===== config.mk =====
export PLATFORM = ihp-sg13g2
export DESIGN_NAME = logic_accum_unit_flat
export DESIGN_NICKNAME = d
export VERILOG_FILES = /design/src/rtl/logic_accum_unit_pkg.sv /design/src/rtl/logic_accum_unit_if.sv /design/src/rtl/logic_accum_unit_reduce.sv /design/src/rtl/logic_accum_unit.sv /design/src/flat_wrapper.sv
export SDC_FILE = /design/constraint.sdc
export NUM_CORES = 1
export LEC_CHECK = 0
export ABC_AREA = 1
export BUFFER_PORTS_ARGS = -buffer_cell sg13g2_buf_2
export CORE_UTILIZATION = 45
export CTS_BUF_LIST = sg13g2_buf_8
export CTS_CLUSTER_SIZE = 6
export DETAILED_ROUTE_END_ITERATION = 10
export PLACE_DENSITY = 0.74
export SLEW_MARGIN = 20
export SYNTH_ARGS = -nofsm -noshare
export SYNTH_HDL_FRONTEND = slang
export SYNTH_SLANG_ARGS = --single-unit

===== constraint.sdc =====
create_clock -name i_clk -period 2 [get_ports i_clk]
set_clock_uncertainty 0.1 [all_clocks]
set_input_delay 0.2 -clock i_clk [delete_from_list [all_inputs] [get_ports i_clk]]
set_output_delay 0.2 -clock i_clk [all_outputs]
set_load 0.1 [all_outputs]

===== src/rtl/logic_accum_unit_pkg.sv =====
// Shared encodings for the logic-reduction family: operation codes and FSM states.
// Latency: none (definitions only).
// Backpressure: n/a.
//
// Contents: op_t, OP_* codes, ST_* state codes, default parameters, f_base_op().
package logic_accum_unit_pkg;

   typedef logic [1:0] op_t;

   // Operation encodings as seen on the op input.
   localparam op_t OP_OR  = 2'b00;
   localparam op_t OP_AND = 2'b01;
   localparam op_t OP_XOR = 2'b10;
   localparam op_t OP_NOR = 2'b11;

   // FSM state encodings, kept as plain constants so older blocks can share them.
   localparam logic [1:0] ST_IDLE  = 2'b00;
   localparam logic [1:0] ST_ACCUM = 2'b01;
   localparam logic [1:0] ST_HOLD  = 2'b10;

   localparam int DEF_WIDTH     = 8;
   localparam int DEF_NUM_IN    = 2;
   localparam int DEF_MAX_BEATS = 16;

   // NOR reduces and accumulates as OR; the inversion is applied once at the output.
   function automatic op_t f_base_op(input op_t op);
      return (op == OP_NOR) ? OP_OR : op;
   endfunction

endpackage


===== src/rtl/logic_accum_unit_if.sv =====
// Handshake bundle for logic_accum_unit: operand beats in, reduced result out.
// Latency: none (wiring only).
// Backpressure: in_ready / out_ready carry flow control in each direction.
//
// master: drives in_valid, a, op, mode, beats, out_ready; observes in_ready, out_valid, c.
// slave : the accumulation unit side of the same signals.
interface logic_accum_unit_if
   import logic_accum_unit_pkg::*;
#(
   parameter int WIDTH     = DEF_WIDTH,
   parameter int NUM_IN    = DEF_NUM_IN,
   parameter int MAX_BEATS = DEF_MAX_BEATS
);
   localparam int CW = $clog2(MAX_BEATS + 1);

   logic                    in_valid;
   logic                    in_ready;
   logic [NUM_IN*WIDTH-1:0] a;
   op_t                     op;
   logic                    mode;
   logic [CW-1:0]           beats;
   logic                    out_valid;
   logic                    out_ready;
   logic [WIDTH-1:0]        c;

   modport master (
      output in_valid, a, op, mode, beats, out_ready,
      input  in_ready, out_valid, c
   );

   modport slave (
      input  in_valid, a, op, mode, beats, out_ready,
      output in_ready, out_valid, c
   );

endinterface


===== src/rtl/logic_accum_unit_reduce.sv =====
// Combinational bitwise reduction of NUM_IN channels into one WIDTH-bit value.
// Latency: 0 cycles (pure combinational).
// Backpressure: none; caller qualifies the result with its own handshake.
//
// Ports: i_op (base op; NOR is treated as OR here), i_a (packed channels), o_r (reduced value).
module logic_reduce
   import logic_accum_unit_pkg::*;
#(
   parameter int NUM_IN = DEF_NUM_IN,
   parameter int WIDTH  = DEF_WIDTH
)
(
   input  op_t                     i_op,
   input  logic [NUM_IN*WIDTH-1:0] i_a,
   output logic [WIDTH-1:0]        o_r
);

   always_comb begin
      o_r = i_a[WIDTH-1:0];
      for (int i = 1; i < NUM_IN; i++) begin
         case (i_op)
            OP_AND:  o_r = o_r & i_a[i*WIDTH +: WIDTH];
            OP_XOR:  o_r = o_r ^ i_a[i*WIDTH +: WIDTH];
            default: o_r = o_r | i_a[i*WIDTH +: WIDTH];
         endcase
      end
   end

endmodule


===== src/rtl/logic_accum_unit.sv =====
// Reduces NUM_IN operand channels per beat and accumulates over L beats into register C.
// Latency: result valid on the edge accepting the L-th beat (1 cycle in single mode).
// Backpressure: while holding a result, in_ready follows out_ready combinationally.
//
// Ports: i_clk, i_rst (async, active-high), if_bus (slave side of logic_accum_unit_if).
module logic_accum_unit
   import logic_accum_unit_pkg::*;
#(
   parameter int WIDTH     = DEF_WIDTH,
   parameter int NUM_IN    = DEF_NUM_IN,
   parameter int MAX_BEATS = DEF_MAX_BEATS
)
(
   input logic               i_clk,
   input logic               i_rst,
   logic_accum_unit_if.slave if_bus
);

   localparam int CW = $clog2(MAX_BEATS + 1);
   localparam logic [CW-1:0] LEN_MAX = CW'(MAX_BEATS);
   localparam logic [CW-1:0] LEN_ONE = CW'(1);

   logic [1:0]       r_state;
   op_t              r_op;
   logic [CW-1:0]    r_len;
   logic [CW-1:0]    r_cnt;
   logic [WIDTH-1:0] r_acc;
   logic [WIDTH-1:0] r_c;

   logic             w_in_ready;
   logic             w_accept;
   logic             w_first;
   op_t              w_op_eff;
   op_t              w_base_op;
   logic [CW-1:0]    w_len_new;
   logic [CW-1:0]    w_len_eff;
   logic [CW-1:0]    w_cnt_next;
   logic             w_last;
   logic [WIDTH-1:0] w_r;
   logic [WIDTH-1:0] w_comb;
   logic [WIDTH-1:0] w_result;

   // In HOLD the slot frees up exactly when downstream takes C, so a new frame's
   // first beat can be accepted in the same cycle as the pop.
   assign w_in_ready = !i_rst && ((r_state != ST_HOLD) || if_bus.out_ready);
   assign w_accept   = if_bus.in_valid && w_in_ready;

   // Any beat accepted outside ACCUM starts a new frame (IDLE or HOLD-with-pop).
   assign w_first    = (r_state != ST_ACCUM);

   // Frame settings come live from the bus on the first beat, from latches afterwards.
   assign w_op_eff   = w_first ? if_bus.op : r_op;
   assign w_base_op  = f_base_op(w_op_eff);

   always_comb begin
      w_len_new = LEN_ONE;
      if (if_bus.mode) begin
         if (if_bus.beats == '0) begin
            w_len_new = LEN_ONE;
         end else if (if_bus.beats > LEN_MAX) begin
            w_len_new = LEN_MAX;
         end else begin
            w_len_new = if_bus.beats;
         end
      end
   end

   assign w_len_eff  = w_first ? w_len_new : r_len;
   assign w_cnt_next = w_first ? LEN_ONE : (r_cnt + LEN_ONE);
   assign w_last     = (w_cnt_next == w_len_eff);

   logic_reduce #(
      .NUM_IN (NUM_IN),
      .WIDTH  (WIDTH)
   ) u_reduce (
      .i_op (w_base_op),
      .i_a  (if_bus.a),
      .o_r  (w_r)
   );

   // Fold the current beat into the running value; the first beat seeds it.
   always_comb begin
      w_comb = w_r;
      if (!w_first) begin
         case (w_base_op)
            OP_AND:  w_comb = r_acc & w_r;
            OP_XOR:  w_comb = r_acc ^ w_r;
            default: w_comb = r_acc | w_r;
         endcase
      end
   end

   assign w_result = (w_op_eff == OP_NOR) ? ~w_comb : w_comb;

   always_ff @(posedge i_clk or posedge i_rst) begin
      if (i_rst) begin
         r_state <= ST_IDLE;
         r_op    <= OP_OR;
         r_len   <= LEN_ONE;
         r_cnt   <= '0;
         r_acc   <= '0;
         r_c     <= '0;
      end else if (w_accept) begin
         if (w_first) begin
            r_op  <= if_bus.op;
            r_len <= w_len_new;
         end
         if (w_last) begin
            r_c     <= w_result;
            r_acc   <= '0;
            r_cnt   <= '0;
            r_state <= ST_HOLD;
         end else begin
            r_acc   <= w_comb;
            r_cnt   <= w_cnt_next;
            r_state <= ST_ACCUM;
         end
      end else if ((r_state == ST_HOLD) && if_bus.out_ready) begin
         r_state <= ST_IDLE;
      end
   end

   assign if_bus.in_ready  = w_in_ready;
   assign if_bus.out_valid = (r_state == ST_HOLD);
   assign if_bus.c         = r_c;

endmodule


===== src/flat_wrapper.sv =====
// flat-port wrapper written by rule: the top's interface ports become plain ports
module logic_accum_unit_flat import logic_accum_unit_pkg::*;
#(
   parameter int WIDTH     = DEF_WIDTH,
   parameter int NUM_IN    = DEF_NUM_IN,
   parameter int MAX_BEATS = DEF_MAX_BEATS
)
  (i_clk, i_rst, if_bus_in_valid, if_bus_a, if_bus_op, if_bus_mode, if_bus_beats, if_bus_out_ready, if_bus_in_ready, if_bus_out_valid, if_bus_c);
  logic_accum_unit_if #(.WIDTH(WIDTH), .NUM_IN(NUM_IN), .MAX_BEATS(MAX_BEATS)) if_bus_i ();
  input logic i_clk;
  input logic i_rst;
  input wire logic [$bits(if_bus_i.in_valid)-1:0] if_bus_in_valid;
  input wire logic [$bits(if_bus_i.a)-1:0] if_bus_a;
  input wire logic [$bits(if_bus_i.op)-1:0] if_bus_op;
  input wire logic [$bits(if_bus_i.mode)-1:0] if_bus_mode;
  input wire logic [$bits(if_bus_i.beats)-1:0] if_bus_beats;
  input wire logic [$bits(if_bus_i.out_ready)-1:0] if_bus_out_ready;
  output wire logic [$bits(if_bus_i.in_ready)-1:0] if_bus_in_ready;
  output wire logic [$bits(if_bus_i.out_valid)-1:0] if_bus_out_valid;
  output wire logic [$bits(if_bus_i.c)-1:0] if_bus_c;
  assign if_bus_i.in_valid = if_bus_in_valid;
  assign if_bus_i.a = if_bus_a;
  assign if_bus_i.op = if_bus_op;
  assign if_bus_i.mode = if_bus_mode;
  assign if_bus_i.beats = if_bus_beats;
  assign if_bus_i.out_ready = if_bus_out_ready;
  assign if_bus_in_ready = if_bus_i.in_ready;
  assign if_bus_out_valid = if_bus_i.out_valid;
  assign if_bus_c = if_bus_i.c;
  logic_accum_unit #(.WIDTH(WIDTH), .NUM_IN(NUM_IN), .MAX_BEATS(MAX_BEATS)) u_core (.i_clk(i_clk), .i_rst(i_rst), .if_bus(if_bus_i));
endmodule

### Word level (Yosys, flattened, before mapping)

Index checks and enable logic that the tools add are counted.

* bits in registers: 30
* input bits: 28
* output and inout bits: 10
* logic and storage cells: 46

* add/sub/neg operators: 1
* magnitude comparators: 1
* equal/unequal tests: 7
* multiplexer cells: 16
* bitwise operators: 7
* reduce and logical (&&, ||, !) cells: 8

Operators by type and width (count)
* 8-bit case mux with 2 select lines: 2
* 5-bit two-way mux: 6
* 8-bit two-way mux: 3
* 8-bit AND: 2
* 8-bit OR: 2
* 8-bit XOR: 2
* 2-bit two-way mux: 5
* 8-bit NOT: 1
* 2-bit equality test (second input constant): 3
* 5-bit by 1-bit adder with 5-bit output (second input constant): 1
* 5-bit equality test: 1
* 5-bit > comparator (second input constant): 1
* 5-bit logical NOT: 1
* 1-bit logical AND: 3
* 2-bit by 1-bit equality test with 1-bit output (second input constant): 1
* 2-bit by 1-bit inequality test with 1-bit output (second input constant): 1
* 2-bit inequality test (second input constant): 1
* 2-bit AND reduction: 1
* 2-bit nonzero test: 1
* 1-bit logical NOT: 1
* 1-bit logical OR: 1

### Depth between registers and ports, before layout

Gate-level depths: netlist (run 1).

* depth after elaboration: 11
* depth in mapped cells: 15
* mapped depth without buffers: 15

### By module

From an unflattened synthesis (run 1), not the netlist that was laid out.

* cells, all modules: 371
* area total of the unflattened synthesis: 4374.5 sq um

Modules (own cells, without submodules)
* logic_accum_unit: instances 1, cells each 312, area each 3937.2 sq um, seq. area each 1469.7 sq um
* logic_reduce: instances 1, cells each 59, area each 437.3 sq um, seq. area each 0.0 sq um

### Least setup slack after synthesis (run 1)

No wires, ideal clock.

* kind: reg2reg
* start point: register u_core.r_state[1]
* end point: register u_core.r_cnt[2]
* setup time: 123 ps
* arrival: 2411 ps
* data required time: 1777 ps
* setup slack: -633 ps
* cell stages (with the launch flop): 9
* path buffers: 1
* clock period less this slack: 2633 ps
* cells stage by stage: dfrbpq_1 -> inv_1 -> nor2_1 -> a21oi_1 -> nand2_1 -> inv_1 -> o21ai_1 -> buf_2 -> o21ai_1

* longest elaborated chain between the ends: 4

Ends and longest elaborated chain
* start: declaration: line logic_accum_unit.sv:23 `logic [1:0] r_state;`
* start signal: assignment: line logic_accum_unit.sv:97 `r_state <= ST_IDLE;`
* start signal: assignment: line logic_accum_unit.sv:112 `r_state <= ST_HOLD;`
* start signal: assignment: line logic_accum_unit.sv:116 `r_state <= ST_ACCUM;`
* 2-bit inequality test: line logic_accum_unit.sv:45 `assign w_in_ready = !i_rst && ((r_state != ST_HOLD) || if_bus.out_ready);`
* 1-bit logical OR: line logic_accum_unit.sv:45
* 1-bit logical AND: line logic_accum_unit.sv:45
* via if_bus_in_ready: line flat_wrapper.sv:18 `output wire logic [$bits(if_bus_i.in_ready)-1:0] if_bus_in_ready;`
* 1-bit logical AND: line logic_accum_unit.sv:46 `assign w_accept = if_bus.in_valid && w_in_ready;`
* end signal: assignment: line logic_accum_unit.sv:115 `r_cnt <= w_cnt_next;`
* end: declaration: line logic_accum_unit.sv:26 `logic [CW-1:0] r_cnt;`

The timed path passes the listed nets, and every way through them passes these cells.
A chain may end at the register's enable or synchronous reset.

### Worst setup path in the final report (run 1)

* start point: register u_core.r_state[0]
* end point: register u_core.r_acc[1]

* longest elaborated chain between the ends: 10

Ends and longest elaborated chain
* 2-bit by 1-bit inequality test with 1-bit output: line logic_accum_unit.sv:49 `assign w_first = (r_state != ST_ACCUM);`
* 2-bit two-way mux: line logic_accum_unit.sv:52 `assign w_op_eff = w_first ? if_bus.op : r_op;`
* 2-bit equality test: line logic_accum_unit_pkg.sv:27 `return (op == OP_NOR) ? OP_OR : op;`
* 2-bit two-way mux: line logic_accum_unit_pkg.sv:27
* 2-bit equality test / 2-bit by 1-bit equality test with 1-bit output (equally long branches): line logic_accum_unit_reduce.sv:21, logic_accum_unit.sv:85
* 8-bit case mux with 2 select lines: line logic_accum_unit_reduce.sv:21 `case (i_op)`
* 8-bit OR (tied with other cells): line logic_accum_unit.sv:88 `default: w_comb = r_acc | w_r;`
* 8-bit case mux with 2 select lines: line logic_accum_unit.sv:85 `case (w_base_op)`
* 8-bit two-way mux: line logic_accum_unit.sv:84 `if (!w_first) begin`
* 8-bit two-way mux: line logic_accum_unit.sv:108 `if (w_last) begin`
* end signal: assignment: line logic_accum_unit.sv:114 `r_acc <= w_comb;`
* end: declaration: line logic_accum_unit.sv:27 `logic [WIDTH-1:0] r_acc;`

Parallel ways exist; a longest one is shown, timed or not.

==> results of run 1 <==
metrics by stage:
step | std cells | setup WS [ns] | cell area, sq um | hold slack, ns
floorplan | 305 | 0.1127 | 3790 | 0.1694
global placement | 353 | 0.2889 | 4175 | 0.1877
detailed placement | 353 | 0.2578 | 4175 | 0.1849
CTS | 364 | 0.2529 | 4398 | 0.1930
global route | 364 | 0.03600 | 4398 | 0.2069
finish | 364 | 0.2412 | 4398 | 0.1897
cells by family (layout without fill, tap and decap cells):
kind of cell,Yosys count,in the layout
AND/OR/NAND/NOR,205,205
flip-flops,30,30
AO/OA/AOI/OAI,29,29
buffers and inverters,29,88
XOR/XNOR,10,10
multiplexers,2,2
layer usage:
metal	global-route usage	wire (um)	vias up
Metal5	0	0	-
Metal4	0	55	0
Metal2	0.1345	3117	837
Metal1	-	-	1119
Metal3	0.1091	3349	12
synthesized netlist by cell type:
| master | count |
|---|---|
| and2_1 | 1 |
| dfrbpq_1 | 30 |
| o21ai_1 | 19 |
| buf_4 | 2 |
| nor2_1 | 11 |
| nor3_1 | 2 |
| nor3_2 | 1 |
| mux2_1 | 2 |
| buf_2 | 1 |
| xnor2_1 | 2 |
| a21o_1 | 7 |
| a21oi_1 | 3 |
| nor2_2 | 1 |
| nand2_1 | 128 |
| xor2_1 | 8 |
| nand3_1 | 42 |
| nor2b_1 | 4 |
| buf_1 | 3 |
| nand2b_1 | 10 |
| inv_1 | 20 |
| inv_4 | 2 |
| buf_8 | 1 |
| nand2_2 | 4 |
| nor2b_2 | 1 |
flip-flops by register name, indices dropped and copies added, names as in the netlist:
signal,flops
u_core.if_bus.c,8
u_core.r_acc,8
u_core.r_cnt,5
u_core.r_len,5
u_core.r_op,2
u_core.r_state,2
layout make-up:
| class | count | area (sq um) | area share |
|---|---|---|---|
| clock buffers | 9 | 212.3 | 0.04827 |
| repair buffers | 55 | 468.1 | 0.1064 |
| multi-input cells | 246 | 2107 | 0.4790 |
| inverters | 22 | 130.6 | 0.02970 |
| flip-flops and latches | 30 | 1470 | 0.3342 |
| clock inverters | 2 | 10.89 | 0.002475 |
worst paths after layout:
kind	start	end	slack (ns)	depth (start not counted)
worst max-delay path	u_core.r_state[0]$_DFFE_PP0P_	u_core.r_acc[1]$_DFFE_PP0P_	0.24	11
worst min-delay path	u_core.if_bus.c[4]$_DFFE_PP0P_	u_core.if_bus.c[4]$_DFFE_PP0P_	0.19	2
worst max register to register	u_core.r_state[0]$_DFFE_PP0P_	u_core.r_acc[1]$_DFFE_PP0P_	0.24	11
worst min register to register	u_core.if_bus.c[4]$_DFFE_PP0P_	u_core.if_bus.c[4]$_DFFE_PP0P_	0.19	2
max in group asynchronous	i_rst	u_core.r_acc[2]$_DFFE_PP0P_	1.03	4
min in group asynchronous	i_rst	u_core.r_op[0]$_DFFE_PP0P_	0.32	2
power by group:
part	internal [mW]	total (mW)	switching [mW]
Combinational	0.468	1.46	0.992
Sequential	1.17	1.29	0.119
Clock	0.332	0.494	0.162
critical path: stages, from the launching register on:
cell	delay, ns
dfrbpq_1	0.26
inv_4	0.05
nor2_2	0.14
buf_1	0.17
nor2_1	0.08
a21oi_1	0.11
xnor2_1	0.11
nor2b_2	0.06
nand2_2	0.06
o21ai_1	0.22
buf_2	0.20
o21ai_1	0.07
==> impl_metrics.toml, run 1 <==
[sta]
fmax_mhz = 568.6
hold_viol_final = 0
drv_fanout = 0
max_slew_margin = 0.9006
period_needed_ns = 1.759
worst_pin_slew_ns = 0.2491
finalSetupViolCount = 0
timing.final.max_slew_violations = 0
rsz0062_at_grt = "false"
tns_ns = 0
final.period_utilization = 0.8794

[global_routing]
grt_pass1_wl_um = 10980
grtUsageTotal = 0.06029
overflow = 0
grt_max_degree = 9
antenna_found_initial = 0
grt_pass1_vias = 2074

[synth]
synth_xor_area_frac = 0.03839
avgSynthCellArea_sq_um = 12.40
syn_inst = 305
yosys.area_share.simple = 0.4304
netlist_area_sq_um = 3781
ys_types = 24
synth_mux_area_frac = 0.009597
synth_seq_cells = 30
ys_warn_count = 1
syn_nets = 333
synth_top_cell_area_share = 0.3887
synth_comb_area_leader = "simple AND/OR/NAND/NOR gates"
synth_top_area_cell = "dfrbpq_1"
yosysSeqAreaShare = 0.3887
ys_top_cells_by_area = "dfrbpq_1 (39%), nand2_1 (25%), nand3_1 (10%)"
synth-compound-area-share = 0.07630

[clock_network]
cts_setup_buffers = 0
cts_buffers = 9
h-tree-depth = 3
clkSinkCount = 30
ctsHoldBuffers = 0
cts_buffer_depth = 2
clock-root-buffer = "buf_8"
worstSkewPairLatency_ns = 0.17
ctsResizeCount = 0
clk_pin_slew_ns = 0.02
cts_tree = "built"

[route]
drt-vias-per-instance = 5.407
wl_per_cell_um = 17.92
ant_nets = 0
dr.pass1.iters = 4
vias = 1968
wl_um = 6522
drt_first_iter_violations = 120
post-route-drc-count = 0

[die]
die_w_um = 126.7
nWellTaps = 0
fp-row-count = 23
die_height_um = 126.7
initial_utilization = 0.4769
dieArea_sq_um = 16040
ios = 38
design.core.area_sq_um = 7929

[final_layout]
area_growth_pct = 16.31
n_fill_cell = 493
antenna-diode-count = 0
fin_nets = 392
fin_util = 0.5547
drive_gt1_frac = 0.1593
final_cell_mix = "nand2_1 (128), nand3_1 (42), buf_2 (38), dfrbpq_1 (30), inv_1 (22)"
final_common_cell = "nand2_1"

[flow_run]
cap_violations = 0

[placed_design]
routabilityCongestion = 0.5097
hpwl_um = 5354
port_buffers = 37

[power_and_ir_drop]
ir_worst_vdd_v = 0.007030
power.total_mw = 3.242
p_leak_nw = 236.7
power_density_nw_per_um2 = 737.1

[critical_path]
critPathLaunchType = "flip-flop"
worstSetupPathType = "reg -> reg"
endpoint_kind = "flip-flop"
cp_data_arrival_time_ns = 1.70
required_ns = 1.94
critPathMaxFanout = 8

[run_status]
status = "completed"

[min_path]
hp-class = "reg -> reg"
(Power assumes the default switching activity.)
==> run 2, diff against run 1 <==
--- a/config.mk
+++ b/config.mk
@@ -11,7 +11,7 @@
 export CTS_BUF_LIST = sg13g2_buf_8
 export CTS_CLUSTER_SIZE = 6
 export DETAILED_ROUTE_END_ITERATION = 10
-export PLACE_DENSITY = 0.74
+export PLACE_DENSITY = 0.77
 export SLEW_MARGIN = 20
 export SYNTH_ARGS = -nofsm -noshare
 export SYNTH_HDL_FRONTEND = slang
==> constraint.sdc (replaced) <==
create_clock -name i_clk -period 1.45 [get_ports i_clk]
set_clock_uncertainty 0.1 [all_clocks]
set_input_delay 0.145 -clock i_clk [delete_from_list [all_inputs] [get_ports i_clk]]
set_output_delay 0.145 -clock i_clk [all_outputs]
set_load 0.02 [all_outputs]
==> impl_metrics.toml, run 2 (synthesis results as in run 1) <==
[run_status]
violations = "negative setup slack"
status = "finished, violations left"

[sta]
finalSetupViolCount = 24
finalWorstSetupSlack_ns = -0.1314
timing.final.max_slew_violations = 0
max_slew_margin = 0.8948
worst_pin_slew_ns = 0.2639
tns_ns = -2.646
rsz0062_at_grt = "true"
hold_viol_final = 0
fmax_mhz = 632.3
drv_fanout = 0
final.period_utilization = 1.091
period_needed_ns = 1.581

[power_and_ir_drop]
p_sw_frac = 0.3595
p_switching_mw = 1.779
seqPwrFrac = 0.362
power_density_nw_per_um2 = 949.9
power.internal_mw = 3.169
ir_worst_vdd_v = 0.01643
clock_power_share = 0.144
combPwrFrac = 0.494
p_leak_nw = 207.2
power.total_mw = 4.948

[die]
ios = 38
dieArea_sq_um = 16040
die_height_um = 126.7
die_w_um = 126.7
nWellTaps = 0
fp-row-count = 23
design.core.area_sq_um = 7929
initial_utilization = 0.4769

[route]
dr.pass1.iters = 4
post-route-drc-count = 0
wl_per_cell_um = 19.55
vias = 2302
dr_wl_metal3_um = 3632
wl_metal4_um = 157
drt-vias-per-instance = 5.341
wl_um = 8425
ant_nets = 0
drt_first_iter_violations = 118
metal2Wirelength_um = 4624

[final_layout]
drive_gt1_frac = 0.2761
final_cell_mix = "nand2_1 (94), buf_1 (62), buf_2 (48), nand3_1 (42), nand2_2 (38)"
final_common_cell = "nand2_1"
regArea_sq_um = 1475
fin_nets = 459
antenna-diode-count = 0
area_growth_pct = 37.76
n_fill_cell = 407
multi_input_area_sq_um = 2228

[critical_path]
crit_top_cell = "o21ai_1"
crit_chain = "inv_4 > nor2_2 > buf_1 > nor2b_1 > nand3_1 > o21ai_1 > nand2_1 > nor2b_2 > nand2_2 > o21ai_1 > buf_2 > buf_8 > o21ai_1"
critPathLaunchType = "flip-flop"
cp_data_arrival_time_ns = 1.53
worstSetupPathType = "reg -> reg"
cp_slowest_cell = "dfrbpq_2"
endpoint_kind = "flip-flop"
critPathMaxFanout = 4
required_ns = 1.40
critical_path.max_stage_delay_ns = 0.21

[global_routing]
overflow = 0
grt_pass1_wl_um = 13330
grtUsageTotal = 0.07410
antenna_found_initial = 0
grt_pass1_vias = 2309
grt_max_degree = 9

[clock_network]
cts_buffer_depth = 2
ctsHoldBuffers = 0
clk_pin_slew_ns = 0.03
cts_buffers = 9
worstSkewPairLatency_ns = 0.17
clkSinkCount = 30
h-tree-depth = 3
clock-root-buffer = "buf_8"
cts_tree = "built"

[placed_design]
port_buffers = 37
hpwl_um = 6091
routabilityCongestion = 0.5022

[min_path]
hp-class = "in -> reg"

[flow_run]
cap_violations = 0
-- run 2: per-stage QoR --
step,hold WS [ns],instances,util,area [sq um],worst slack (ns)
after floorplan,0.1694,305,-,3783,0.004689
after global placement,0.1821,389,0.5650,4480,-0.08366
after detailed placement,0.1815,389,0.5650,4480,-0.1588
after CTS,0.1444,421,0.6320,5011,-0.04443
after global routing,0.1800,431,0.6570,5209,-0.2450
final,0.1557,431,0.6570,5209,-0.1314
-- run 2: critical path, delay by kind of cell, from the launching register on --
family	cells	cell delay, ns
AOI/OAI and AO/OA	3	0.32
buffers and inverters	4	0.38
DFF	1	0.21
and+or+nand+nor	6	0.45
-- run 2: worst paths after layout --
check                      slack (ns)                      startpoint  cells past startpoint                              to
setup / recovery                -0.13   u_core.r_state[0]$_DFFE_PP0P_                     13     u_core.r_acc[1]$_DFFE_PP0P_
hold / removal                   0.16                if_bus_out_ready                      4   u_core.r_state[1]$_DFFE_PP0P_
setup reg to reg                -0.13   u_core.r_state[0]$_DFFE_PP0P_                     13     u_core.r_acc[1]$_DFFE_PP0P_
hold reg to reg                  0.19  u_core.if_bus.c[3]$_DFFE_PP0P_                      2  u_core.if_bus.c[3]$_DFFE_PP0P_
max in group asynchronous        0.65                           i_rst                      4  u_core.if_bus.c[6]$_DFFE_PP0P_
min in group asynchronous        0.26                           i_rst                      2     u_core.r_len[1]$_DFFE_PP0P_
-- run 2: power by group through the flow --
stage	clock network [mW]	logic [mW]	registers [mW]
after floorplan	0	1.30	1.80
after global placement	0	1.97	1.77
after detailed placement	0	2.01	1.78
after CTS	0.721	2.26	1.78
after global routing	0.759	2.70	1.82
final	0.710	2.45	1.79
-- run 2: area by class of cell --
class                      count  share of cell area
multi-input combinational    246              0.4277
inverter                      22             0.02647
timing repair buffer         122              0.2198
clock buffer                   9             0.04075
clock inverter                 2            0.002090
sequential                    30              0.2832
-- run 2: metal layers --
metal,GRT usage,up-vias,share of wire
Metal5,0,-,0.0012
Metal4,0,2,0.019
Metal3,0.1165,35,0.43
Metal2,0.1885,1010,0.55
Metal1,-,1255,-
-- run 2: timing repair --
action / CTS / global route
gates resized for setup: 35 / 24
pin swaps: 14 / 6
setup buffers: 23 / 10
endpoints found under the setup margin: 22 / 27
hold endpoints to repair: 0 / 0
